Note: the PDK is modified. The flow below ran on IHP SG13G2 with a modified .lib file, in which the cells' delays, pin capacitances and power were randomly rescaled. The results are therefore not those of the original IHP SG13G2. The other PDK files (.lef, .gds, wire RC) are unchanged.

File: config.mk
export PLATFORM = ihp-sg13g2
export DESIGN_NAME = axi_stream_header_strip
export DESIGN_NICKNAME = d
export VERILOG_FILES = /design/src/rtl/axi_stream_pkg.sv /design/src/rtl/axis_byte_align.sv /design/src/rtl/axi_stream_header_strip.sv
export SDC_FILE = /design/constraint.sdc
export NUM_CORES = 1
export LEC_CHECK = 0
export ABC_AREA = 1
export BUFFER_PORTS_ARGS = -buffer_cell sg13g2_buf_4
export CORE_MARGIN = 25
export CORE_UTILIZATION = 55
export DETAILED_ROUTE_END_ITERATION = 8
export LIB_FILES = /design/modified/sg13g2_stdcell_typ_1p20V_25C.lib
export PLACE_DENSITY_LB_ADDON = 0.05
export SETUP_SLACK_MARGIN = 0.1
export SYNTH_ARGS = -nofsm -noshare
export SYNTH_HDL_FRONTEND = slang
export SYNTH_SLANG_ARGS = --single-unit
File: constraint.sdc
create_clock -name clk -period 2.4 [get_ports clk]
set_clock_uncertainty 0.05 [all_clocks]
set_input_delay 0.12 -clock clk [delete_from_list [all_inputs] [get_ports clk]]
set_output_delay 0.12 -clock clk [all_outputs]
set_load 0.03 [all_outputs]
File: src/rtl/axi_stream_pkg.sv
// Shared AXI-Stream helpers for the header insert/strip pair.
// Pure types and functions; no state.
// Not applicable: no handshake lives here.
package axi_stream_pkg;

  // Largest byte-lane count the keep helpers handle; callers zero-extend or truncate.
  localparam int MAX_BYTES = 64;
  localparam int CNT_W     = 7;

  typedef enum logic [1:0] {
    ST_IDLE = 2'd0,
    ST_BODY = 2'd1,
    ST_TAIL = 2'd2
  } axis_state_t;

  // Number of asserted keep bits.
  function automatic logic [CNT_W-1:0] keep_to_cnt(input logic [MAX_BYTES-1:0] keep);
    logic [CNT_W-1:0] c;
    c = '0;
    for (int i = 0; i < MAX_BYTES; i++) begin
      c = c + CNT_W'(keep[i]);
    end
    return c;
  endfunction

  // MSB-contiguous keep of cnt ones inside an nbytes-wide keep field.
  function automatic logic [MAX_BYTES-1:0] cnt_to_keep(input logic [CNT_W-1:0] cnt,
                                                       input int nbytes);
    logic [MAX_BYTES-1:0] k;
    k = '0;
    for (int i = 0; i < MAX_BYTES; i++) begin
      if ((i < nbytes) && (i >= nbytes - int'(cnt))) begin
        k[i] = 1'b1;
      end
    end
    return k;
  endfunction

endpackage

File: src/rtl/axis_byte_align.sv
// Byte realignment: splits a beat at lane n into header/carry and merges with the residual.
// Combinational, zero latency.
// No handshake; the caller decides when the results are used.
module axis_byte_align #(
  parameter int DATA_WD      = 32,
  parameter int DATA_BYTE_WD = DATA_WD / 8,
  parameter int BYTE_CNT_WD  = $clog2(DATA_BYTE_WD)
) (
  input  logic [DATA_WD-1:0]     residual,
  input  logic [DATA_WD-1:0]     data_in,
  input  logic [BYTE_CNT_WD-1:0] n,
  output logic [DATA_WD-1:0]     merged,
  output logic [DATA_WD-1:0]     shifted,
  output logic [DATA_WD-1:0]     header
);

  localparam int CW = BYTE_CNT_WD + 1;

  logic [CW-1:0]      rem;
  logic [DATA_WD-1:0] lead;

  // Lanes 0..n-1 slide to the bottom (header / tail of the previous beat);
  // lanes n.. slide to the top to become the next residual.
  always_comb begin
    rem     = CW'(DATA_BYTE_WD) - {1'b0, n};
    shifted = data_in << {n, 3'b000};
    lead    = (n == '0) ? '0 : (data_in >> {rem, 3'b000});
    header  = lead;
    merged  = residual | lead;
  end

endmodule

File: src/rtl/axi_stream_header_strip.sv
// Strips an n-byte (0..DATA_BYTE_WD-1) header from each packet, repacks the payload into full beats.
// Payload: 1 cycle after the 2nd accepted beat (1 cycle after the 1st for n=0 or single-beat); header 1 cycle after the 1st.
// ready_in follows the output register's free state and drops for the one TAIL cycle; header port has no backpressure.
module axi_stream_header_strip
  import axi_stream_pkg::*;
#(
  parameter int DATA_WD      = 32,
  parameter int DATA_BYTE_WD = DATA_WD / 8,
  parameter int BYTE_CNT_WD  = $clog2(DATA_BYTE_WD)
) (
  input  logic                    clk,
  input  logic                    rst_n,
  input  logic [BYTE_CNT_WD-1:0]  byte_strip_cnt,
  input  logic                    valid_in,
  input  logic [DATA_WD-1:0]      data_in,
  input  logic [DATA_BYTE_WD-1:0] keep_in,
  input  logic                    last_in,
  output logic                    ready_in,
  output logic                    valid_out,
  output logic [DATA_WD-1:0]      data_out,
  output logic [DATA_BYTE_WD-1:0] keep_out,
  output logic                    last_out,
  input  logic                    ready_out,
  output logic                    valid_hdr,
  output logic [DATA_WD-1:0]      data_hdr,
  output logic [DATA_BYTE_WD-1:0] keep_hdr
);

  localparam int CW = BYTE_CNT_WD + 1;

  axis_state_t              state, state_nxt;
  logic [BYTE_CNT_WD-1:0]   n_q, n_cur;
  logic [CW-1:0]            n_ext, k_in;
  logic [DATA_WD-1:0]       residual, res_nxt;
  logic [CW-1:0]            tail_cnt, tail_nxt;
  logic                     out_en, acc;
  logic                     emit, emit_last, hdr_fire;
  logic [DATA_WD-1:0]       emit_dat;
  logic [DATA_BYTE_WD-1:0]  emit_keep, hdr_keep;
  logic [DATA_WD-1:0]       merged, shifted, header;

  function automatic logic [DATA_BYTE_WD-1:0] msb_keep(input logic [CW-1:0] c);
    return DATA_BYTE_WD'(cnt_to_keep(CNT_W'(c), DATA_BYTE_WD));
  endfunction

  assign out_en   = !valid_out || ready_out;
  assign ready_in = (state != ST_TAIL) && out_en;
  assign acc      = valid_in && ready_in;
  // The strip count is live on the first beat and frozen for the rest of the packet.
  assign n_cur    = (state == ST_IDLE) ? byte_strip_cnt : n_q;
  assign n_ext    = {1'b0, n_cur};
  assign k_in     = CW'(keep_to_cnt(MAX_BYTES'(keep_in)));

  axis_byte_align #(
    .DATA_WD      (DATA_WD),
    .DATA_BYTE_WD (DATA_BYTE_WD),
    .BYTE_CNT_WD  (BYTE_CNT_WD)
  ) u_align (
    .residual (residual),
    .data_in  (data_in),
    .n        (n_cur),
    .merged   (merged),
    .shifted  (shifted),
    .header   (header)
  );

  // Header keep: n ones in the LSBs.
  always_comb begin
    hdr_keep = '0;
    for (int i = 0; i < DATA_BYTE_WD; i++) begin
      hdr_keep[i] = (i < int'(n_cur));
    end
  end

  // Next state and the beat (if any) to load into the output register.
  always_comb begin
    state_nxt = state;
    emit      = 1'b0;
    emit_dat  = '0;
    emit_keep = '0;
    emit_last = 1'b0;
    res_nxt   = residual;
    tail_nxt  = tail_cnt;
    hdr_fire  = 1'b0;
    case (state)
      ST_IDLE: begin
        if (acc) begin
          hdr_fire = 1'b1;
          res_nxt  = shifted;
          if (!last_in) begin
            state_nxt = ST_BODY;
            // n=0 is a straight pass-through: nothing is held back.
            if (n_cur == '0) begin
              emit      = 1'b1;
              emit_dat  = data_in;
              emit_keep = keep_in;
            end
          end else if (k_in > n_ext) begin
            emit      = 1'b1;
            emit_dat  = shifted;
            emit_keep = msb_keep(k_in - n_ext);
            emit_last = 1'b1;
          end
        end
      end
      ST_BODY: begin
        if (acc) begin
          emit    = 1'b1;
          res_nxt = shifted;
          if (n_cur == '0) begin
            emit_dat  = data_in;
            emit_keep = keep_in;
            emit_last = last_in;
            if (last_in) state_nxt = ST_IDLE;
          end else begin
            emit_dat  = merged;
            emit_keep = '1;
            if (last_in) begin
              if (k_in <= n_ext) begin
                emit_keep = msb_keep(CW'(DATA_BYTE_WD) - n_ext + k_in);
                emit_last = 1'b1;
                state_nxt = ST_IDLE;
              end else begin
                // Leftover bytes overflow this beat; flush them next cycle.
                tail_nxt  = k_in - n_ext;
                state_nxt = ST_TAIL;
              end
            end
          end
        end
      end
      ST_TAIL: begin
        if (out_en) begin
          emit      = 1'b1;
          emit_dat  = residual;
          emit_keep = msb_keep(tail_cnt);
          emit_last = 1'b1;
          state_nxt = ST_IDLE;
        end
      end
      default: state_nxt = ST_IDLE;
    endcase
  end

  // FSM state register.
  always_ff @(posedge clk or negedge rst_n) begin
    if (!rst_n) state <= ST_IDLE;
    else        state <= state_nxt;
  end

  // Packet context: strip count, carried bytes and tail length.
  always_ff @(posedge clk or negedge rst_n) begin
    if (!rst_n) begin
      n_q      <= '0;
      residual <= '0;
      tail_cnt <= '0;
    end else begin
      if (state == ST_IDLE && acc) n_q <= byte_strip_cnt;
      residual <= res_nxt;
      tail_cnt <= tail_nxt;
    end
  end

  // Payload output register; held while the downstream stalls.
  always_ff @(posedge clk or negedge rst_n) begin
    if (!rst_n) begin
      valid_out <= 1'b0;
      data_out  <= '0;
      keep_out  <= '0;
      last_out  <= 1'b0;
    end else if (out_en) begin
      valid_out <= emit;
      if (emit) begin
        data_out <= emit_dat;
        keep_out <= emit_keep;
        last_out <= emit_last;
      end
    end
  end

  // Header side port: one-cycle pulse per packet.
  always_ff @(posedge clk or negedge rst_n) begin
    if (!rst_n) begin
      valid_hdr <= 1'b0;
      data_hdr  <= '0;
      keep_hdr  <= '0;
    end else begin
      valid_hdr <= hdr_fire;
      if (hdr_fire) begin
        data_hdr <= header;
        keep_hdr <= hdr_keep;
      end
    end
  end

endmodule

File: ihp-sg13g2_excerpts/config.mk
# Excerpt of ihp-sg13g2/config.mk
# The design's config.mk overrides what is set with ?=.
export DONT_USE_CELLS += \
sg13g2_lgcp_1 \
sg13g2_sighold \
sg13g2_slgcp_1 \
sg13g2_dfrbp_2
export IO_PLACER_V ?= Metal2
export IO_PLACER_H ?= Metal3
export MIN_ROUTING_LAYER    ?= Metal2
export MAX_ROUTING_LAYER    ?= Metal5
File: ihp-sg13g2_excerpts/tech.lef
# Excerpt of ihp-sg13g2/lef/sg13g2_tech.lef
LAYER Metal1
  TYPE ROUTING ;
  DIRECTION HORIZONTAL ;
  PITCH 0.42 ;
  WIDTH 0.16 ;
END Metal1
LAYER Metal2
  TYPE ROUTING ;
  DIRECTION VERTICAL ;
  PITCH 0.48 ;
  WIDTH 0.20 ;
END Metal2
LAYER Metal3
  TYPE ROUTING ;
  DIRECTION HORIZONTAL ;
  PITCH 0.42 ;
  WIDTH 0.20 ;
END Metal3
LAYER Metal4
  TYPE ROUTING ;
  DIRECTION VERTICAL ;
  PITCH 0.48 ;
  WIDTH 0.20 ;
END Metal4
LAYER Metal5
  TYPE ROUTING ;
  DIRECTION HORIZONTAL ;
  PITCH 0.42 ;
  WIDTH 0.20 ;
END Metal5
# Excerpt of ihp-sg13g2/lef/sg13g2_stdcell.lef
SITE CoreSite
  CLASS CORE ;
  SIZE 0.48 BY 3.78 ;
END CoreSite
File: ihp-sg13g2_excerpts/setRC.tcl
# Excerpt of ihp-sg13g2/setRC.tcl
# Resistance in kohm and capacitance in pF, per um of wire. Final timing uses extracted values instead.
set_layer_rc -layer Metal2 -resistance 2.53519E-03 -capacitance 1.69121E-04
set_layer_rc -layer Metal3 -resistance 1.54329E-03 -capacitance 1.82832E-04
set_layer_rc -layer Metal4 -resistance 6.31424E-04 -capacitance 1.66454E-04
set_layer_rc -layer Metal5 -resistance 6.84051E-04 -capacitance 8.57431E-05
set_wire_rc -signal -resistance 2.07259E-03 -capacitance 1.73072E-04
set_wire_rc -clock -resistance 2.48603E-03 -capacitance 1.44812E-04
File: ihp-sg13g2_excerpts/modified/cells.lib
/* modified .lib (not the original values) */
/* Excerpt of the modified library that the flow read. It holds, for a selection of cell families,
   the type with the most instances after synthesis of the first run. Some cells of the worst setup
   path after layout of the first run are included. Delay tables are given for some arcs of that
   path, cut to the rows and columns near its slews and loads. Of an arc's conditions, only those
   that set its delay on the path are kept. The other tables are samples, cut to their first index
   points. Everything else is left out. */
/* /design/modified/sg13g2_stdcell_typ_1p20V_25C.lib (modified) */
library (sg13g2_stdcell_typ_1p20V_25C) {
  delay_model : table_lookup;
  capacitive_load_unit (1,pf);
  leakage_power_unit : "1pW";
  time_unit : "1ns";
  voltage_unit : "1V";
  nom_voltage : 1.2;
  power_lut_template (POWER_7x7ds1) {
    variable_1 : input_transition_time;
    variable_2 : total_output_net_capacitance;
  }
  lu_table_template (TIMING_DELAY_7x7ds1) {
    variable_1 : input_net_transition;
    variable_2 : total_output_net_capacitance;
  }
  power_lut_template (passive_POWER_7x1ds1) {
    variable_1 : input_transition_time;
  }
  cell (sg13g2_a21oi_1) {
    area : 9.072;
    cell_leakage_power : 125.925;
    pin (Y) {
      direction : "output";
      function : "!((A1*A2)+B1)";
      timing () {
        related_pin : "B1";
        timing_sense : negative_unate;
        timing_type : combinational;
        when : "(A1 * !A2)";
        cell_rise (TIMING_DELAY_7x7ds1) {
          index_1 ("0.0186, 0.0966");
          index_2 ("0.001, 0.0234");
          values ( \
            "0.0561998, 0.22591", \
            "0.0907722, 0.270661" \
          );
        }
      }
    }
    pin (A1) {
      direction : "input";
      capacitance : 0.00268239;
      rise_capacitance : 0.00265747;
      fall_capacitance : 0.00270731;
    }
    pin (A2) {
      direction : "input";
      capacitance : 0.00271405;
      rise_capacitance : 0.00275528;
      fall_capacitance : 0.00267281;
    }
    pin (B1) {
      direction : "input";
      capacitance : 0.00256168;
      rise_capacitance : 0.00262443;
      fall_capacitance : 0.00249893;
    }
  }
  cell (sg13g2_and2_1) {
    area : 9.072;
    cell_leakage_power : 122.473;
    pin (X) {
      direction : "output";
      function : "(A*B)";
      timing () {
        related_pin : "A";
        timing_sense : positive_unate;
        timing_type : combinational;
        cell_rise (TIMING_DELAY_7x7ds1) {
          index_1 ("0.0186, 0.0966, 0.174");
          index_2 ("0.001, 0.0234");
          values ( \
            "0.0921535, 0.187764", \
            "0.136897, 0.233861", \
            "0.166259, 0.264371" \
          );
        }
      }
    }
    pin (A) {
      direction : "input";
      capacitance : 0.00254256;
      rise_capacitance : 0.00254437;
      fall_capacitance : 0.00254074;
    }
    pin (B) {
      direction : "input";
      capacitance : 0.00253612;
      rise_capacitance : 0.0025895;
      fall_capacitance : 0.00248274;
    }
  }
  cell (sg13g2_buf_1) {
    area : 7.2576;
    cell_leakage_power : 97.079;
    pin (X) {
      direction : "output";
      function : "A";
      timing () {
        related_pin : "A";
        timing_sense : positive_unate;
        timing_type : combinational;
        cell_rise (TIMING_DELAY_7x7ds1) {
          index_1 ("0.0186, 0.0966, 0.174, 0.3294");
          index_2 ("0.0234, 0.039");
          values ( \
            "0.182198, 0.251048", \
            "0.23578, 0.304742", \
            "0.269831, 0.338662", \
            "0.320272, 0.388974" \
          );
        }
      }
    }
    pin (A) {
      direction : "input";
      capacitance : 0.00156174;
      rise_capacitance : 0.00158198;
      fall_capacitance : 0.00154149;
    }
  }
  cell (sg13g2_dfrbpq_1) {
    area : 48.9888;
    cell_leakage_power : 633.04;
    pin (Q) {
      direction : "output";
      function : "IQ";
      timing () {
        related_pin : "CLK";
        timing_sense : non_unate;
        timing_type : rising_edge;
        cell_rise (TIMING_DELAY_7x7ds1) {
          index_1 ("0.0186, 0.0966");
          index_2 ("0.001, 0.0234, 0.039");
          values ( \
            "0.178196, 0.252574, 0.301954", \
            "0.221027, 0.29606, 0.345573" \
          );
        }
      }
    }
    pin (CLK) {
      direction : "input";
      capacitance : 0.00268659;
      rise_capacitance : 0.00288027;
      fall_capacitance : 0.00246063;
      internal_power () {
        rise_power (passive_POWER_7x1ds1) {
          index_1 ("0.0186, 0.0966, 0.174");
          values ( \
            "0.0142504, 0.013752, 0.0137861" \
          );
        }
      }
    }
    pin (D) {
      direction : "input";
      capacitance : 0.00137703;
      rise_capacitance : 0.00136724;
      fall_capacitance : 0.00138683;
    }
    pin (RESET_B) {
      direction : "input";
      capacitance : 0.00493406;
      rise_capacitance : 0.00494369;
      fall_capacitance : 0.00492603;
    }
    ff (IQ,IQN) {
      clear : "RESET_B'";
      clocked_on : "CLK";
      next_state : "D";
    }
  }
  cell (sg13g2_inv_1) {
    area : 5.4432;
    cell_leakage_power : 89.4645;
    pin (Y) {
      direction : "output";
      function : "!(A)";
      timing () {
        related_pin : "A";
        timing_sense : negative_unate;
        timing_type : combinational;
        cell_rise (TIMING_DELAY_7x7ds1) {
          index_1 ("0.0186, 0.0966");
          index_2 ("0.001, 0.0234, 0.039");
          values ( \
            "0.0246776, 0.101876, 0.153764", \
            "0.0478001, 0.152855, 0.20681" \
          );
        }
      }
    }
    pin (A) {
      direction : "input";
      capacitance : 0.00240866;
      rise_capacitance : 0.00245213;
      fall_capacitance : 0.0023652;
    }
  }
  cell (sg13g2_mux2_1) {
    area : 18.144;
    cell_leakage_power : 231.559;
    pin (X) {
      direction : "output";
      function : "(!S*A0)+(S*A1)";
      timing () {
        related_pin : "A0";
        timing_sense : positive_unate;
        timing_type : combinational;
        cell_rise (TIMING_DELAY_7x7ds1) {
          index_1 ("0.0186, 0.0966");
          index_2 ("0.001, 0.0234, 0.039");
          values ( \
            "0.0785401, 0.148746, 0.192875", \
            "0.113845, 0.184382, 0.228606" \
          );
        }
      }
    }
    pin (A0) {
      direction : "input";
      capacitance : 0.00280836;
      rise_capacitance : 0.00285124;
      fall_capacitance : 0.00276546;
    }
    pin (A1) {
      direction : "input";
      capacitance : 0.00291346;
      rise_capacitance : 0.00295617;
      fall_capacitance : 0.00287074;
    }
    pin (S) {
      direction : "input";
      capacitance : 0.00510081;
      rise_capacitance : 0.00514756;
      fall_capacitance : 0.00505407;
    }
  }
  cell (sg13g2_nand2_1) {
    area : 7.2576;
    cell_leakage_power : 127.556;
    pin (Y) {
      direction : "output";
      function : "!(A*B)";
      timing () {
        related_pin : "A";
        timing_sense : negative_unate;
        timing_type : combinational;
        cell_rise (TIMING_DELAY_7x7ds1) {
          index_1 ("0.0186, 0.0966");
          index_2 ("0.001, 0.0234");
          values ( \
            "0.022718, 0.0868603", \
            "0.0437056, 0.129513" \
          );
        }
      }
      internal_power () {
        related_pin : "B";
        rise_power (POWER_7x7ds1) {
          index_1 ("0.0186, 0.0966");
          index_2 ("0.001, 0.0234, 0.039");
          values ( \
            "0.00203324, 0.00218702, 0.0021613", \
            "0.00187423, 0.00204513, 0.00205055" \
          );
        }
      }
    }
    pin (A) {
      direction : "input";
      capacitance : 0.00259734;
      rise_capacitance : 0.00263488;
      fall_capacitance : 0.0025598;
    }
    pin (B) {
      direction : "input";
      capacitance : 0.00268031;
      rise_capacitance : 0.00278643;
      fall_capacitance : 0.00257418;
    }
  }
  cell (sg13g2_nor2_1) {
    area : 7.2576;
    cell_leakage_power : 100.337;
    pin (Y) {
      direction : "output";
      function : "!(A+B)";
    }
    pin (A) {
      direction : "input";
      capacitance : 0.00215888;
      rise_capacitance : 0.00213865;
      fall_capacitance : 0.00217912;
    }
    pin (B) {
      direction : "input";
      capacitance : 0.00207253;
      rise_capacitance : 0.00212487;
      fall_capacitance : 0.00202019;
    }
  }
  cell (sg13g2_nor2b_1) {
    area : 9.072;
    pin (Y) {
      direction : "output";
      function : "!(A+!B_N)";
      timing () {
        related_pin : "B_N";
        timing_sense : positive_unate;
        timing_type : combinational;
        cell_rise (TIMING_DELAY_7x7ds1) {
          index_1 ("0.0966, 0.174");
          index_2 ("0.001, 0.0234, 0.039");
          values ( \
            "0.123352, 0.277272, 0.382656", \
            "0.148577, 0.302709, 0.408054" \
          );
        }
      }
    }
    pin (A) {
      direction : "input";
      capacitance : 0.00207567;
      rise_capacitance : 0.00212814;
      fall_capacitance : 0.0020232;
    }
    pin (B_N) {
      direction : "input";
      capacitance : 0.00160881;
      rise_capacitance : 0.00163025;
      fall_capacitance : 0.00158738;
    }
  }
  cell (sg13g2_o21ai_1) {
    area : 9.072;
    cell_leakage_power : 153.234;
    pin (Y) {
      direction : "output";
      function : "!((A1+A2)*B1)";
      timing () {
        related_pin : "A2";
        timing_sense : negative_unate;
        timing_type : combinational;
        cell_fall (TIMING_DELAY_7x7ds1) {
          index_1 ("0.174, 0.3294, 0.6408");
          index_2 ("0.001, 0.0234");
          values ( \
            "0.117423, 0.308337", \
            "0.140871, 0.380966", \
            "0.165212, 0.490512" \
          );
        }
      }
      internal_power () {
        related_pin : "B1";
        rise_power (POWER_7x7ds1) {
          index_1 ("0.0186, 0.0966");
          index_2 ("0.001, 0.0234, 0.039");
          values ( \
            "0.00262373, 0.00341938, 0.00340757", \
            "0.00238613, 0.00305371, 0.00311408" \
          );
        }
      }
    }
    pin (A1) {
      direction : "input";
      capacitance : 0.00296696;
      rise_capacitance : 0.00304848;
      fall_capacitance : 0.00288545;
    }
    pin (A2) {
      direction : "input";
      capacitance : 0.00293973;
      rise_capacitance : 0.00310424;
      fall_capacitance : 0.00277522;
    }
    pin (B1) {
      direction : "input";
      capacitance : 0.00282447;
      rise_capacitance : 0.00290367;
      fall_capacitance : 0.00274528;
    }
  }
  cell (sg13g2_tielo) {
    area : 7.2576;
    cell_leakage_power : 79.2518;
    pin (L_LO) {
      direction : "output";
      function : "0";
    }
  }
  cell (sg13g2_xnor2_1) {
    area : 14.5152;
    cell_leakage_power : 167.5;
    pin (Y) {
      direction : "output";
      function : "!(A^B)";
      timing () {
        related_pin : "A";
        timing_sense : non_unate;
        timing_type : combinational;
        cell_rise (TIMING_DELAY_7x7ds1) {
          index_1 ("0.0186, 0.0966");
          index_2 ("0.001, 0.0234, 0.039");
          values ( \
            "0.0810502, 0.277758, 0.411757", \
            "0.122087, 0.325689, 0.46023" \
          );
        }
      }
    }
    pin (A) {
      direction : "input";
      capacitance : 0.00494718;
      rise_capacitance : 0.00497638;
      fall_capacitance : 0.00491797;
    }
    pin (B) {
      direction : "input";
      capacitance : 0.00447771;
      rise_capacitance : 0.00449646;
      fall_capacitance : 0.00445897;
    }
  }
}
(results with the modified .lib)
=== Word-level counts from Yosys, hierarchy flattened ===
Index checks and enable logic that the tools add are counted.
W data, S select, Z words.

* Reductions and logical operators: 12
* Bitwise gates (word level): 3
* Muxes and demuxes: 54
* Magnitude comparators: 17
* Add/subtract/negate cells: 9
* Shift-type cells: 2
* Eq/ne operators: 8

{| class="wikitable"
|+ Operators with widths
! kind !! number
|-
| $mux W32 || 7
|-
| $ge A3 B32 Y1 const A || 6
|-
| $ge A1 B32 Y1 const A || 3
|-
| $ge A2 B32 Y1 const A || 3
|-
| $pmux W32 S3 || 1
|-
| $mux W4 || 8
|-
| $or A32 B32 Y32 || 1
|-
| $shl A32 B5 Y32 || 1
|-
| $shr A32 B6 Y32 || 1
|-
| $mux W1 || 25
|-
| $mux W2 || 9
|-
| $ne A2 B2 Y1 const B || 6
|-
| $pmux W4 S3 || 1
|-
| $sub A3 B3 Y4 const A || 3
|-
| $reduce_and A5 Y1 || 2
|-
| $pmux W1 S3 || 2
|-
| $pmux W2 S3 || 1
|-
| $logic_not A2 Y1 || 2
|-
| $lt A1 B2 Y1 const A || 2
|-
| $reduce_and A2 Y1 || 2
|-
| $add A2 B1 Y3 || 1
|-
| $add A3 B1 Y3 || 1
|-
| $add A3 B3 Y3 || 1
|-
| $gt A3 B2 Y1 || 1
|-
| 12 further kinds || 15
|}

* Register bits: 113
* Input port bits: 43

=== Longest topological paths before layout ===
Gate-level depths: netlist of the first run.

* Depth after elaboration: 12
* Gate-level depth with buffers: 21

=== Hierarchy ===
A second synthesis of the first run with hierarchy kept.

* Cell total of the unflattened synthesis: 1086
* Area, all modules: 14901.6 um2

{| class="wikitable"
|+ By module, submodules not included
! module !! area an instance (um2) !! cells each !! seq. area each (um2) !! instances
|-
| axi_stream_header_strip || 12713.5 || 828 || 5535.7 || 1
|-
| axis_byte_align || 2188.2 || 258 || 0.0 || 1
|}

=== Worst setup path before layout of the first run ===
No wires, ideal clock.

* Path kind: flip-flop to flip-flop
* Start point: reg state[0]
* End point: reg data_out[16]
* Setup time: 0.140 ns
* Required time: 2.210 ns
* Period minus slack after synthesis: 1.815 ns
* Setup slack: 0.585 ns
* Stages on the path, launching flop included: 17
* Buffers on the path: 5
* Data arrival time: 1.625 ns
* Cell sequence: dfrbpq_1 -> buf_8 -> inv_4 -> nand2_2 -> inv_2 -> nor2_2 -> nand2_2 -> nor2_2 -> buf_8 -> nand2_1 -> buf_4 -> inv_4 -> nand2_1 -> nand2_2 -> buf_8 -> buf_8 -> mux2_1

* Elaborated cells on any way between the ends: 28

{| class="wikitable"
|+ RTL lines
! what !! RTL line !! text
|-
| from (decl) || axi_stream_header_strip.sv:31 || <nowiki>axis_state_t state, state_nxt;</nowiki>
|-
| from (signal assigned) || axi_stream_header_strip.sv:148 || <nowiki>else state <= state_nxt;</nowiki>
|-
| $ne A2 B2 Y1 * || axi_stream_header_strip.sv:47 || <nowiki>assign ready_in = (state != ST_TAIL) && out_en;</nowiki>
|-
| $logic_and A1 B1 Y1 * || axi_stream_header_strip.sv:47 ||
|-
| via ready_in || axi_stream_header_strip.sv:18 || <nowiki>output logic ready_in,</nowiki>
|-
| $logic_and A1 B1 Y1 * || axi_stream_header_strip.sv:48 || <nowiki>assign acc = valid_in && ready_in;</nowiki>
|-
| $mux W1, on equally long branches || axi_stream_header_strip.sv:107, axi_stream_header_strip.sv:87 ||
|-
| $pmux W1 S3 || axi_stream_header_strip.sv:85 || <nowiki>case (state)</nowiki>
|-
| $reduce_and A2 Y1 (no line) || n/a ||
|-
| to (signal assigned) || axi_stream_header_strip.sv:174 || <nowiki>data_out <= emit_dat;</nowiki>
|-
| to (decl) || axi_stream_header_strip.sv:20 || <nowiki>output logic [DATA_WD-1:0] data_out,</nowiki>
|}

Mark *: on every way through the listed nets, which the timed path passes. The rest lies on a longest branch.
A chain may end at the register's enable or synchronous reset.

=== Worst setup path after layout of the first run ===
* Start point: in byte_strip_cnt[0]
* End point: reg data_out[9]

* Cells in the longest elaborated chain, start to end: 8
* Elaborated cells on any way between the ends: 21

{| class="wikitable"
|+ Ends and longest elaborated chain
! what !! RTL line !! text
|-
| from (decl) || axi_stream_header_strip.sv:13 || <nowiki>input logic [BYTE_CNT_WD-1:0] byte_strip_cnt,</nowiki>
|-
| $mux W2 * || axi_stream_header_strip.sv:50 || <nowiki>assign n_cur = (state == ST_IDLE) ? byte_strip_cnt : n_q;</nowiki>
|-
| $sub A3 B2 Y3 || axis_byte_align.sv:25 || <nowiki>rem = CW'(DATA_BYTE_WD) - {1'b0, n};</nowiki>
|-
| $shr A32 B6 Y32 || axis_byte_align.sv:27 || <nowiki>lead = (n == '0) ? '0 : (data_in >> {rem, 3'b000});</nowiki>
|-
| $mux W32 || axis_byte_align.sv:27 ||
|-
| $or A32 B32 Y32 || axis_byte_align.sv:29 || <nowiki>merged = residual | lead;</nowiki>
|-
| $mux W32 || axi_stream_header_strip.sv:110 || <nowiki>if (n_cur == '0) begin</nowiki>
|-
| $mux W32 || axi_stream_header_strip.sv:107 || <nowiki>if (acc) begin</nowiki>
|-
| $pmux W32 S3 || axi_stream_header_strip.sv:85 ||
|}

Every way passes the cells marked *; elsewhere a longest branch is shown, timed or not.

=== The excerpt's cells in the synthesized netlist of the first run ===
{| class="wikitable"
|+ Instances and area
! cell type !! number !! area (um2)
|-
| nand2_1 || 257 || 1865.2
|-
| dfrbpq_1 || 105 || 5143.8
|-
| o21ai_1 || 82 || 743.9
|-
| nor2_1 || 82 || 595.1
|-
| inv_1 || 66 || 359.3
|-
| a21oi_1 || 52 || 471.7
|-
| mux2_1 || 28 || 508.0
|-
| nor2b_1 || 26 || 235.9
|-
| buf_1 || 22 || 159.7
|-
| xnor2_1 || 1 || 14.5
|-
| and2_1 || 1 || 9.1
|-
| tielo || 1 || 7.3
|-
| other types (17) || 167 || 1948.6
|-
| total || 890 || 12062.1
|}

=== Cell delays on the worst setup path of the routed design of the first run ===
Loads are pin plus wire capacitance. Wire resistance can move a delay away from a plain table lookup.

* Path kind: input port to flip-flop
* Arrival at the input port: 0.1200 ns

{| class="wikitable"
|+ Arcs
! cell type !! arc !! transitions !! input wire delay (ns) !! input slew (ns) !! load (pF) !! arc delay (ns) !! arrival at the output (ns)
|-
| dlygate4sd3_1 || A->X || fall->fall || 0.0000 || 0.0000 || 0.0038 || 0.5664 || 0.6864
|-
| buf_4 || A->X || fall->fall || 0.0000 || 0.0619 || 0.0038 || 0.1345 || 0.8209
|-
| inv_1 || A->Y || fall->rise || 0.0000 || 0.0315 || 0.0101 || 0.0618 || 0.8828
|-
| nand2_1 || B->Y || rise->fall || 0.0001 || 0.0595 || 0.0072 || 0.0754 || 0.9583
|-
| nand2_2 || B->Y || fall->rise || 0.0001 || 0.0627 || 0.0210 || 0.0714 || 1.0298
|-
| buf_1 || A->X || rise->rise || 0.0004 || 0.0606 || 0.0265 || 0.2244 || 1.2545
|-
| buf_1 || A->X || rise->rise || 0.0005 || 0.1801 || 0.0250 || 0.2787 || 1.5337
|-
| nor2_1 || B->Y || rise->fall || 0.0002 || 0.1717 || 0.0080 || 0.0994 || 1.6333
|-
| a21oi_1 || B1->Y || fall->rise || 0.0001 || 0.0681 || 0.0063 || 0.1199 || 1.7533
|-
| nor2b_1 || B_N->Y || rise->rise || 0.0000 || 0.1083 || 0.0148 || 0.2218 || 1.9752
|-
| o21ai_1 || A2->Y || rise->fall || 0.0002 || 0.1745 || 0.0050 || 0.1512 || 2.1265
|-
| o21ai_1 || B1->Y || fall->rise || 0.0000 || 0.1120 || 0.0044 || 0.1060 || 2.2326
|-
| nand2b_1 || A_N->Y || rise->rise || 0.0000 || 0.1425 || 0.0113 || 0.1284 || 2.3611
|-
| nand2_1 || A->Y || rise->fall || 0.0002 || 0.0637 || 0.0040 || 0.0576 || 2.4189
|-
| nand2_1 || A->Y || fall->rise || 0.0000 || 0.0467 || 0.0025 || 0.0350 || 2.4540
|}

* Data arrival time: 2.4540 ns
* Required time: 2.6636 ns
* Setup slack: 0.2096 ns

(results with the modified .lib)
==> results of run 1 <==
## synthesized netlist by cell type, drive strengths merged, types with 2 or more instances
cell type  number  share of area
a21oi          53          0.040
a21o            3         0.0032
mux2           28          0.042
a221oi          5         0.0060
nor2           88          0.055
nand4           3         0.0027
nor2b          26          0.020
buf            63          0.073
nand2         269           0.17
dfrbpq        105           0.43
nor3            2         0.0015
inv            79          0.039
nand2b         35          0.026
nand3          42          0.032
o21ai          82          0.062
a22oi           2         0.0018
## path summary, 6_finish.rpt
| kind | from | end | slack (ps) | depth (start not counted) |
|---|---|---|---|---|
| max | byte_strip_cnt[0] | data_out[9] | 210 | 15 |
| min | byte_strip_cnt[1] | keep_hdr[1] | 10 | 3 |
| max reg2reg | state[0] | data_hdr[21] | 230 | 11 |
| min reg2reg | data_out[26] | data_out[26] | 280 | 2 |
| max in group asynchronous | rst_n | residual[3] | 1470 | 3 |
| min in group asynchronous | rst_n | data_out[30] | 190 | 2 |
## cells in the final DEF (no fill, tap or decap), drive strengths merged, types with 9 or more instances in the layout
cell type	count
nand2	269
nand3	42
dfrbpq	105
inv	79
dlygate4sd3	13
nand2b	35
nor2	88
o21ai	82
tielo	9
buf	233
mux2	28
a21oi	53
nor2b	26
## where the power goes
group	total, mW	switching (mW)	internal (mW)
sequential	4.66	0.238	4.42
combinational	3.75	1.95	1.80
clock	2.09	0.443	1.64
total	10.5	2.64	7.86
## routing by layer
metal   part of all wire  global-route usage  wire length [um]  vias up
Metal1                 -                   -                 -     3270
Metal2              0.47               0.235             13600     3025
Metal3              0.47               0.166             13800      238
Metal4             0.061             0.00587              1770        2
Metal5           0.00034                   0                10        -
## critical path: cells and delay by family
family	cells	cell delay [ps]
AO/OA/AOI/OAI	3	380
buffers and inverters	5	1260
AND/OR/NAND/NOR	7	700
## logic make-up (layout without fill, tap and decap cells)
family	count (synthesis)	in the layout
AND/OR/NAND/NOR	468	468
AO/OA/AOI/OAI	145	145
buffers and inverters	142	325
flip-flops	105	105
multiplexers	28	28
other	1	9
XOR/XNOR	1	1
## area by class of cell
class	count	share of cell area
clock buffers	24	0.0581
repair buffers	222	0.174
tie cells	9	0.00446
multi-input cells	642	0.380
flip-flops and latches	105	0.351
inverters	79	0.0325
## flip-flops by register name, summed over array words and instances (netlist names)
signal / cells
valid_out: 1
keep_out: 4
keep_hdr: 3
n_q: 2
data_hdr: 24
data_out: 32
valid_hdr: 1
tail_cnt: 3
last_out: 1
state: 2
residual: 32
## what timing repair did
| action | CTS | global route |
|---|---|---|
| endpoints found under the hold margin | 17 | 0 |
| setup endpoints to repair | 0 | 17 |
| hold buffers | 13 | 0 |
| resized for setup | 0 | 8 |
==> out/metrics.json, run 1 <==
{
  "critical_path": {
    "critical_path_class": "in2reg",
    "cp_slowest_stage_delay_ps": 570,
    "worst-endpoint-required_ps": 2660,
    "path_max_fanout": 7,
    "cpMaxStageDelayCell": "sg13g2_dlygate4sd3_1",
    "critPathCaptureType": "register",
    "worst_path_most_repeated_cell": "sg13g2_nand2_1",
    "worst_ep_arrival_time_ps": 2450,
    "worstSetupStartpointType": "input pin",
    "path_cells": "dlygate4sd3_1 -> buf_4 -> inv_1 -> nand2_1 -> nand2_2 -> buf_1 -> buf_1 -> nor2_1 -> a21oi_1 -> nor2b_1 -> o21ai_1 -> o21ai_1 -> nand2b_1 -> nand2_1 -> nand2_1"
  },
  "yosys": {
    "combinational_family_with_the_most_area_after_synthesis": "simple AND/OR/NAND/NOR gates",
    "synth-seq-cells": 105,
    "yosys_warn_count": 1,
    "fraction_of_the_yosys_area_taken_by_sequential_cells": 0.426,
    "synthXorXnorAreaFrac": 0.00120,
    "mappedNetlistArea_um2": 12100,
    "post_synth.cell_area_avg_um2": 13.6,
    "synth.area.mux_share": 0.0421,
    "synthDistinctLibCells": 29,
    "synth_flop_cell": "sg13g2_dfrbpq_1",
    "synth-compound-area-share": 0.113,
    "postSynthCellCount": 890,
    "synth-simple-area-share": 0.305
  },
  "routing": {
    "detailedRoute.firstPassIterationCount": 5,
    "route.vias.total": 6535,
    "wl_per_cell_um": 27.0,
    "drt_iter0_markers": 411,
    "avgViaCountPerCell": 6.05,
    "post-route-drc-count": 0,
    "postRouteAntennaNets": 0,
    "routed_wl_um": 29200
  },
  "job": {
    "cap_violations": 0
  },
  "placement": {
    "place_area_um2": 13600,
    "place.port_buffers": 109,
    "preCtsSetupSlack_ps": 131,
    "final_gp_congestion": 0.527,
    "dp.cells": 1044,
    "hpwlAfterDp_um": 24100
  },
  "power": {
    "power_density_nw_per_um2": 717,
    "largest_voltage_drop_on_the_vdd_net_mv": 13.0,
    "power.leakage_nw": 655,
    "finalPower_mw": 10.5
  },
  "floorplanning": {
    "n_tap_cell": 0,
    "floorplan.initialDensity": 0.570,
    "fp.coreArea_um2": 21200,
    "die_width_um": 198,
    "io-pin-count": 119,
    "fp.dieArea_um2": 39200,
    "placement_rows": 38,
    "die_height_um": 198
  },
  "min_path": {
    "worst_hold_path_type": "in2reg"
  },
  "cells_and_area": {
    "stdcell_area_um2": 14600,
    "finish.cell_count_without_fillers": 1081,
    "drive_above_1_share": 0.165,
    "utilization": 0.692,
    "flow.area_growth_from_synthesis_pct": 21.4,
    "antenna-diode-count": 0,
    "area.sequential_um2": 5140,
    "multiInputGateArea_um2": 5560,
    "finish.net_count": 1119,
    "n_fill_cell": 1047
  },
  "timing": {
    "setup_violations": 0,
    "hold_violations": 0,
    "timing.fmax_mhz": 457,
    "setup-tns-final_ps": 0,
    "post-route-period-util": 0.913,
    "holdWs_ps": 13.3,
    "timing.max_slew.rel_slack": 0.861,
    "worstMarginPinSlew_ps": 349,
    "timing.final.crit_period_ps": 2190,
    "timing.final.ws_setup_ps": 210,
    "final-max-slew-violation-count": 0,
    "drv_fanout": 1,
    "rsz_0062_raised_after_global_routing": "no"
  },
  "global_route": {
    "grt_start_max_net_pins": 17,
    "congestion_overflow_gr": 0,
    "grt_pass1_wl_um": 43900,
    "grt_util_all_layers": 0.0997,
    "grt_antenna_before_repair": 0,
    "grt_pass1_vias": 6620
  },
  "clocking": {
    "setup_bufs_post_cts": 0,
    "root_buffer": "sg13g2_buf_8",
    "worstSkewPairLatency_ps": 440,
    "cts-buffers-inserted": 17,
    "clock-sinks": 105,
    "tritoncts": "built",
    "clkSlewWorstSetupHoldPaths_ps": 50,
    "clockBufferDepth": 2,
    "h-tree-depth": 4
  },
  "run_status": {
    "outcome": "finished with violations",
    "violated_checks": "fanout limit"
  }
}
Note: power is estimated with default switching activity, not from simulation.
==> run 2: changes to the inputs <==
--- a/config.mk
+++ b/config.mk
@@ -11,8 +11,9 @@
 export CORE_UTILIZATION = 55
 export DETAILED_ROUTE_END_ITERATION = 8
 export LIB_FILES = /design/modified/sg13g2_stdcell_typ_1p20V_25C.lib
-export PLACE_DENSITY_LB_ADDON = 0.05
+export PLACE_DENSITY_LB_ADDON = 0.15
 export SETUP_SLACK_MARGIN = 0.1
+export SLEW_MARGIN = 20
 export SYNTH_ARGS = -nofsm -noshare
 export SYNTH_HDL_FRONTEND = slang
 export SYNTH_SLANG_ARGS = --single-unit
(results with the modified .lib)
==> run 2 against run 1 <==
The run still ends with fanout limit unresolved. Die area unchanged. Sequential share of layout area is 0.16 points higher. Sequential power hardly changed. Total power down 0.65%. Critical path depth down 1. Worst hold slack improved by 17 ps. Final area is 0.45% lower. Highest routed layer unchanged.
==> out/metrics.json, run 2 (synthesis results as in run 1) <==
{
  "cells_and_area": {
    "mostFrequentLayoutCells": "sg13g2_nand2_1, sg13g2_buf_4, sg13g2_dfrbpq_1",
    "largestRegisters": "data_out: 32 flops, residual: 32 flops, data_hdr: 24 flops",
    "leading_cell_type_in_the_layout_fill_and_taps_excluded": "sg13g2_nand2_1",
    "antenna-diode-count": {"value": 0, "change": "unchanged"},
    "finish.net_count": {"value": 1108, "change": "-0.98%"},
    "drive_above_1_share": {"value": 0.171, "change": "+0.00637"},
    "utilization": {"value": 0.689, "change": "-0.00309"},
    "flow.area_growth_from_synthesis_pct": 20.9,
    "n_fill_cell": {"value": 1074, "change": "+2.6%"}
  },
  "floorplanning": {
    "die_height": {"value": 198, "unit": "um", "change": "unchanged"},
    "fp.coreArea": {"value": 21200, "unit": "um^2", "change": "unchanged"},
    "die_width": {"value": 198, "unit": "um", "change": "unchanged"},
    "fp.dieArea": {"value": 39200, "unit": "um^2", "change": "unchanged"},
    "floorplan.initialDensity": {"value": 0.570, "change": "unchanged"},
    "io-pin-count": {"value": 119, "change": "unchanged"},
    "n_tap_cell": {"value": 0, "change": "unchanged"},
    "placement_rows": {"value": 38, "change": "unchanged"}
  },
  "timing": {
    "final-max-slew-violation-count": {"value": 0, "change": "unchanged"},
    "hold_violations": {"value": 0, "change": "unchanged"},
    "rsz_0062_raised_after_global_routing": "no",
    "drv_fanout": {"value": 1, "change": "unchanged"},
    "post-route-period-util": {"value": 0.901, "change": "-0.0118"},
    "worstMarginPinSlew": {"value": 375, "unit": "ps", "change": "+26.1 ps"},
    "timing.final.crit_period": {"value": 2160, "unit": "ps", "change": "-28.3 ps"},
    "timing.max_slew.rel_slack": {"value": 0.850, "change": "-0.0104"},
    "timing.fmax": {"value": 463, "unit": "MHz", "change": "+1.3%"},
    "setup-tns-final": {"value": 0, "unit": "ps", "change": "unchanged"},
    "setup_violations": {"value": 0, "change": "unchanged"},
    "timing.final.ws_setup": {"value": 238, "unit": "ps", "change": "+28.3 ps"}
  },
  "run_status": {
    "outcome": "finished with violations",
    "violated_checks": "fanout limit"
  },
  "power": {
    "finalPower": {"value": 10.4, "unit": "mW", "change": "-0.65%"},
    "netSwitchingFraction": {"value": 0.249, "change": "-0.00179"},
    "largest_voltage_drop_on_the_vdd_net": {"value": 18.8, "unit": "mV", "change": "+45%"},
    "share_of_total_power_in_combinational_logic": {"value": 0.352, "change": "-0.005"},
    "p_sw": {"value": 2.60, "unit": "mW", "change": "-1.4%"},
    "clock_power_share": {"value": 0.202, "change": "+0.003"},
    "power.leakage": {"value": 654, "unit": "nW", "change": "-0.11%"},
    "power_density": {"value": 715, "unit": "nW/um^2", "change": "-0.21%"},
    "power_report.internal_total": {"value": 7.83, "unit": "mW", "change": "-0.41%"},
    "share_seq_of_total_power": {"value": 0.446, "change": "+0.002"}
  },
  "clocking": {
    "h-tree-depth": {"value": 4, "change": "unchanged"},
    "clockBufferDepth": {"value": 2, "change": "unchanged"},
    "root_buffer": "sg13g2_buf_8",
    "cts-buffers-inserted": {"value": 17, "change": "unchanged"},
    "worstSkewPairLatency": {"value": 440, "unit": "ps", "change": "about the same"},
    "tritoncts": "built",
    "clkSlewWorstSetupHoldPaths": {"value": 50, "unit": "ps", "change": "about the same"},
    "clock-sinks": {"value": 105, "change": "unchanged"}
  },
  "routing": {
    "route.metal4.wl": {"value": 1030, "unit": "um", "change": "-42%"},
    "routed_wl": {"value": 28400, "unit": "um", "change": "-2.5%"},
    "post-route-drc-count": {"value": 0, "change": "unchanged"},
    "wirelength_metal2": {"value": 13800, "unit": "um", "change": "+1.7%"},
    "route.vias.total": {"value": 6319, "change": "-3.3%"},
    "detailroute.wirelength.metal3": {"value": 13500, "unit": "um", "change": "-1.9%"},
    "wl_per_cell": {"value": 26.6, "unit": "um", "change": "-1.5%"},
    "avgViaCountPerCell": {"value": 5.91, "change": "-2.3%"},
    "drt_iter0_markers": {"value": 394, "change": "-4.1%"},
    "detailedRoute.firstPassIterationCount": {"value": 5, "change": "unchanged"},
    "postRouteAntennaNets": {"value": 0, "change": "unchanged"}
  },
  "critical_path": {
    "cp_top_family": "buffers and inverters",
    "critical_path_class": "in2reg",
    "worst_ep_arrival_time": {"value": 2420, "unit": "ps", "change": "-30 ps"},
    "path_max_fanout": {"value": 8, "change": "+1"},
    "path_cells": "dlygate4sd3_1 -> buf_4 -> nand2b_1 -> inv_1 -> nor2_2 -> nand2_2 -> nor2_2 -> nand2_1 -> inv_4 -> nand2_1 -> nand2_2 -> buf_2 -> buf_2 -> mux2_1",
    "worst-path-buf-inv": {"value": 6, "change": "+1"},
    "worstSetupStartpointType": "input pin",
    "worst-endpoint-required": {"value": 2660, "unit": "ps", "change": "about the same"},
    "cpMaxStageDelayCell": "sg13g2_dlygate4sd3_1",
    "cp_slowest_stage_delay": {"value": 560, "unit": "ps", "change": "about the same"},
    "critPathCaptureType": "register"
  },
  "job": {
    "cap_violations": {"value": 0, "change": "unchanged"}
  },
  "global_route": {
    "grt_util_all_layers": {"value": 0.0972, "change": "-0.00251"},
    "grt_pass1_wl": {"value": 43000, "unit": "um", "change": "-2.1%"},
    "grt_start_max_net_pins": {"value": 17, "change": "unchanged"},
    "grt_antenna_before_repair": {"value": 0, "change": "unchanged"},
    "congestion_overflow_gr": {"value": 0, "change": "unchanged"},
    "grt_pass1_vias": {"value": 6416, "change": "-3.1%"}
  },
  "placement": {
    "place.port_buffers": {"value": 109, "change": "unchanged"},
    "hpwlAfterDp": {"value": 23000, "unit": "um", "change": "-4.5%"},
    "preCtsSetupSlack": {"value": 194, "unit": "ps", "change": "+63.2 ps"},
    "final_gp_congestion": {"value": 0.525, "change": "-0.42%"}
  },
  "min_path": {
    "worst_hold_path_type": "in2reg"
  }
}
run 2: repair_timing:
item | in CTS | in global routing
resized for setup | 0 | 13
hold buffers | 13 | 0
hold endpoints to repair | 16 | 0
endpoints found under the setup margin | 0 | 39
setup buffers | 0 | 1
run 2: per-stage QoR:
| stage | area (um^2) | hold slack (ps) | instances |
|---|---|---|---|
| 2_1_floorplan | 12100 | 181 | 898 |
| 3_3_place_gp | 13500 | 261 | 1032 |
| 3_5_place_dp | 13500 | 262 | 1032 |
| 4_1_cts | 14500 | 9.08 | 1069 |
| 5_1_grt | 14600 | 11.9 | 1070 |
| 6_report | 14600 | 29.9 | 1070 |
run 2: power groups by stage:
| stage | registers, mW | logic [mW] | clock network [mW] |
|---|---|---|---|
| finish | 4.66 | 3.67 | 2.10 |
| global route | 4.72 | 3.99 | 2.18 |
| CTS | 4.66 | 3.66 | 2.12 |
| detailed placement | 4.70 | 3.62 | 0 |
| global placement | 4.70 | 3.58 | 0 |
| floorplan | 5.09 | 2.05 | 0 |
run 2: final timing paths:
check | cells past startpoint | startpoint | endpoint | slack [ps]
min | 4 | data_in[16] | data_hdr[0] | 30
min in group asynchronous | 2 | rst_n | residual[21] | 130
max in group asynchronous | 3 | rst_n | data_out[2] | 1420
min reg2reg | 2 | data_out[29] | data_out[29] | 280
max reg2reg | 15 | state[0] | data_out[17] | 290
max | 14 | ready_out | data_out[17] | 240
run 2: routing by layer:
metal | vias up | part of all wire | global-route usage
Metal2 | 2920 | 0.49 | 0.228
Metal4 | 5 | 0.036 | 0
Metal3 | 148 | 0.48 | 0.167
Metal5 | - | 0.0020 | 0
Metal1 | 3246 | - | -
run 2: worst reg2reg max path: stages (launching register included):
cell             delay [ps]
sg13g2_dfrbpq_1         290
sg13g2_nor2_2            90
sg13g2_inv_1             50
sg13g2_nand2b_1          70
sg13g2_nand2_2           70
sg13g2_inv_4             70
sg13g2_nor2_1           110
sg13g2_nand2_1           80
sg13g2_nand2_2           60
sg13g2_nand2_2          140
sg13g2_nand2_1           60
sg13g2_nand2_1           80
sg13g2_nand2_2           90
sg13g2_buf_2            220
sg13g2_buf_2            250
sg13g2_mux2_1           190
run 2: layout make-up:
class | count | area, um^2 | area share
multi-input cells | 642 | 5570 | 0.382
tie cells | 9 | 65.3 | 0.00448
flip-flops and latches | 105 | 5140 | 0.353
repair buffers | 211 | 2470 | 0.170
inverters | 79 | 475 | 0.0326
clock buffers | 24 | 851 | 0.0584
==> run 3: changes to the inputs <==
--- a/config.mk
+++ b/config.mk
@@ -11,6 +11,7 @@
 export CORE_UTILIZATION = 55
 export DETAILED_ROUTE_END_ITERATION = 8
 export LIB_FILES = /design/modified/sg13g2_stdcell_typ_1p20V_25C.lib
+export MAX_ROUTING_LAYER = Metal4
 export PLACE_DENSITY_LB_ADDON = 0.15
 export SETUP_SLACK_MARGIN = 0.1
 export SLEW_MARGIN = 20
(results with the modified .lib)
==> run 3 against run 2 <==
The flow still finishes with violations (fanout limit). Final cell count did not move. Maximum frequency fell by 0.59%. Routed wire length barely moved. Worst hold slack improved by 7.6 ps. Critical path depth rose by 2. Largest cell class unchanged. Clock power barely moved. First-iteration DRC count fell by 5.1%. Combinational power barely moved. Setup slack got worse by 13 ps. Core utilization did not move. Register-to-register slack barely moved. Non-clock buffer count did not move. Largest power group unchanged.
==> out/metrics.json, run 3 (synthesis results as in run 1) <==
{
  "floorplanning": {
    "io-pin-count": {"value": 119, "change": "unchanged"},
    "die_width": {"value": 198, "unit": "um", "change": "unchanged"},
    "n_tap_cell": {"value": 0, "change": "unchanged"},
    "floorplan.initialDensity": {"value": 0.570, "change": "unchanged"},
    "placement_rows": {"value": 38, "change": "unchanged"},
    "die_height": {"value": 198, "unit": "um", "change": "unchanged"},
    "fp.coreArea": {"value": 21200, "unit": "um^2", "change": "unchanged"},
    "fp.dieArea": {"value": 39200, "unit": "um^2", "change": "unchanged"}
  },
  "placement": {
    "hpwlAfterDp": {"value": 23000, "unit": "um", "change": "unchanged"},
    "place.port_buffers": {"value": 109, "change": "unchanged"},
    "place_area": {"value": 13500, "unit": "um^2", "change": "unchanged"},
    "preCtsSetupSlack": {"value": 194, "unit": "ps", "change": "unchanged"},
    "final_gp_congestion": {"value": 0.650, "change": "+24%"},
    "dp.cells": {"value": 1032, "change": "unchanged"}
  },
  "cells_and_area": {
    "leading_cell_type_in_the_layout_fill_and_taps_excluded": "sg13g2_nand2_1",
    "mostFrequentLayoutCells": "sg13g2_nand2_1, sg13g2_buf_4, sg13g2_dfrbpq_1",
    "multiInputGateArea": {"value": 5570, "unit": "um^2", "change": "unchanged"},
    "largestRegisters": "data_out: 32 flops, residual: 32 flops, data_hdr: 24 flops",
    "finish.cell_count_without_fillers": {"value": 1070, "change": "unchanged"},
    "stdcell_area": {"value": 14600, "unit": "um^2", "change": "unchanged"},
    "n_fill_cell": {"value": 1074, "change": "unchanged"},
    "drive_above_1_share": {"value": 0.171, "change": "unchanged"},
    "finish.net_count": {"value": 1108, "change": "unchanged"},
    "area.sequential": {"value": 5140, "unit": "um^2", "change": "unchanged"},
    "flow.area_growth_from_synthesis": {"value": 20.9, "unit": "%", "change": "unchanged"},
    "antenna-diode-count": {"value": 0, "change": "unchanged"}
  },
  "routing": {
    "postRouteAntennaNets": {"value": 0, "change": "unchanged"},
    "detailroute.wirelength.metal3": {"value": 13500, "unit": "um", "change": "about the same"},
    "wirelength_metal2": {"value": 13900, "unit": "um", "change": "+0.58%"},
    "route.metal4.wl": {"value": 1020, "unit": "um", "change": "-1.3%"},
    "avgViaCountPerCell": {"value": 5.89, "change": "-0.30%"},
    "route.vias.total": {"value": 6300, "change": "-0.30%"},
    "post-route-drc-count": {"value": 0, "change": "unchanged"},
    "wl_per_cell": {"value": 26.6, "unit": "um", "change": "about the same"},
    "detailedRoute.firstPassIterationCount": {"value": 4, "change": "-1"},
    "drt_iter0_markers": {"value": 374, "change": "-5.1%"},
    "routed_wl": {"value": 28500, "unit": "um", "change": "about the same"}
  },
  "timing": {
    "timing.max_slew.rel_slack": {"value": 0.858, "change": "+0.00792"},
    "post-route-period-util": {"value": 0.906, "change": "+0.00531"},
    "setup_violations": {"value": 0, "change": "unchanged"},
    "hold_violations": {"value": 0, "change": "unchanged"},
    "setup-tns-final": {"value": 0, "unit": "ps", "change": "unchanged"},
    "timing.final.crit_period": {"value": 2170, "unit": "ps", "change": "+12.7 ps"},
    "worstMarginPinSlew": {"value": 355, "unit": "ps", "change": "-19.9 ps"},
    "drv_fanout": {"value": 1, "change": "unchanged"},
    "timing.fmax": {"value": 460, "unit": "MHz", "change": "-0.59%"},
    "rsz_0062_raised_after_global_routing": "yes",
    "final-max-slew-violation-count": {"value": 0, "change": "unchanged"},
    "timing.final.ws_setup": {"value": 225, "unit": "ps", "change": "-12.7 ps"}
  },
  "power": {
    "share_of_total_power_in_combinational_logic": {"value": 0.352, "change": "about the same"},
    "share_seq_of_total_power": {"value": 0.446, "change": "about the same"},
    "largest_voltage_drop_on_the_vdd_net": {"value": 18.7, "unit": "mV", "change": "-0.61%"},
    "power_density": {"value": 716, "unit": "nW/um^2", "change": "about the same"},
    "power_report.internal_total": {"value": 7.83, "unit": "mW", "change": "about the same"},
    "p_sw": {"value": 2.60, "unit": "mW", "change": "+0.15%"},
    "netSwitchingFraction": {"value": 0.250, "change": "+0.000271"},
    "clock_power_share": {"value": 0.201, "change": "about the same"},
    "power.leakage": {"value": 654, "unit": "nW", "change": "unchanged"}
  },
  "critical_path": {
    "critical_path_class": "in2reg",
    "worst_setup_path_endpoint": "data_out[17]",
    "worstSetupStartpointType": "input pin",
    "worst_r2r_startpoint": "state[0]",
    "worst-endpoint-required": {"value": 2660, "unit": "ps", "change": "about the same"},
    "timing.rr.end": "data_out[17]",
    "worst_r2r_path_depth": {"value": 15, "change": "unchanged"},
    "rrSetupSlack": {"value": 290, "unit": "ps", "change": "about the same"},
    "critPathCaptureType": "register",
    "crit_path_launch": "byte_strip_cnt[0]",
    "worst_ep_arrival_time": {"value": 2440, "unit": "ps", "change": "+20 ps"},
    "path_max_fanout": {"value": 8, "change": "unchanged"}
  },
  "global_route": {
    "grt_start_max_net_pins": {"value": 17, "change": "unchanged"},
    "grt_antenna_before_repair": {"value": 0, "change": "unchanged"},
    "grt_pass1_wl": {"value": 43100, "unit": "um", "change": "+0.23%"},
    "grt_util_all_layers": {"value": 0.135, "change": "+0.0375"},
    "congestion_overflow_gr": {"value": 0, "change": "unchanged"},
    "grt_pass1_vias": {"value": 6454, "change": "+0.59%"}
  },
  "clocking": {
    "cts-buffers-inserted": {"value": 17, "change": "unchanged"},
    "clockBufferDepth": {"value": 2, "change": "unchanged"},
    "h-tree-depth": {"value": 4, "change": "unchanged"},
    "worstSkewPairLatency": {"value": 440, "unit": "ps", "change": "about the same"},
    "root_buffer": "sg13g2_buf_8",
    "tritoncts": "built",
    "clkSlewWorstSetupHoldPaths": {"value": 50, "unit": "ps", "change": "about the same"},
    "clock-sinks": {"value": 105, "change": "unchanged"}
  },
  "min_path": {
    "worst_hold_path_type": "in2reg"
  },
  "job": {
    "cap_violations": {"value": 0, "change": "unchanged"}
  },
  "run_status": {
    "violated_checks": "fanout limit",
    "outcome": "finished with violations"
  }
}
run 3: cell counts in the layout (fill, tap and decap cells not counted):
No cell type changed its count.
run 3: layer usage:
layer,vias to the layer above,track usage,share of wire
Metal1,3241,-,-
Metal2,2914,0.228,0.49
Metal3,145,0.167,0.48
Metal4,0,0,0.036
Metal5,-,-,0
run 3: cell type report:
cell class,instances,share of cell area
Timing Repair Buffer,211,0.170
Clock buffer,24,0.0584
Multi-Input combinational cell,642,0.382
Sequential cell,105,0.353
Tie cell,9,0.00448
Inverter,79,0.0326
run 3: repair_timing:
item | in CTS | in global routing
setup endpoints to repair | 0 | 38
gates resized for setup | 0 | 13
hold buffers | 13 | 0
setup buffers | 0 | 1
endpoints found under the hold margin | 16 | 0
run 3: through the flow:
stage / total power, mW / util / hold WS (ps)
6_report: 10.4 / 0.689 / 37.5
5_1_grt: 10.9 / 0.689 / 11.7
4_1_cts: 10.4 / 0.687 / 9.08
3_5_place_dp: 8.32 / 0.637 / 262
3_3_place_gp: 8.28 / 0.637 / 261
2_1_floorplan: 7.14 / - / 181
run 3: how the worst min path moves through the flow:
stage | startpoint | endpoint | slack (ps) | cells past startpoint
after global placement | data_out[11] | data_out[11] | 260 | 2
after floorplan | rst_n | data_hdr[0] | 180 | 0
after CTS | byte_strip_cnt[1] | n_q[1] | 9 | 3
after global routing | data_in[30] | data_hdr[22] | 10 | 4
after detailed placement | data_out[13] | data_out[13] | 260 | 2
final | byte_strip_cnt[1] | n_q[1] | 40 | 3
run 3: worst max-delay path, cell delays in order:
cell	delay, ps
sg13g2_dlygate4sd3_1	560
sg13g2_buf_4	130
sg13g2_inv_1	90
sg13g2_nand2_1	80
sg13g2_nand2_2	80
sg13g2_inv_4	70
sg13g2_nor2_1	110
sg13g2_nand2_1	80
sg13g2_nand2_2	60
sg13g2_nand2_2	140
sg13g2_nand2_1	70
sg13g2_nand2_1	80
sg13g2_nand2_2	90
sg13g2_buf_2	230
sg13g2_buf_2	250
sg13g2_mux2_1	190
run 3: power groups by stage:
stage	logic [mW]	registers, mW	clock network [mW]
6_report	3.68	4.66	2.10
3_5_place_dp	3.62	4.70	0
5_1_grt	3.99	4.72	2.19
3_3_place_gp	3.58	4.70	0
4_1_cts	3.66	4.66	2.12
2_1_floorplan	2.05	5.09	0
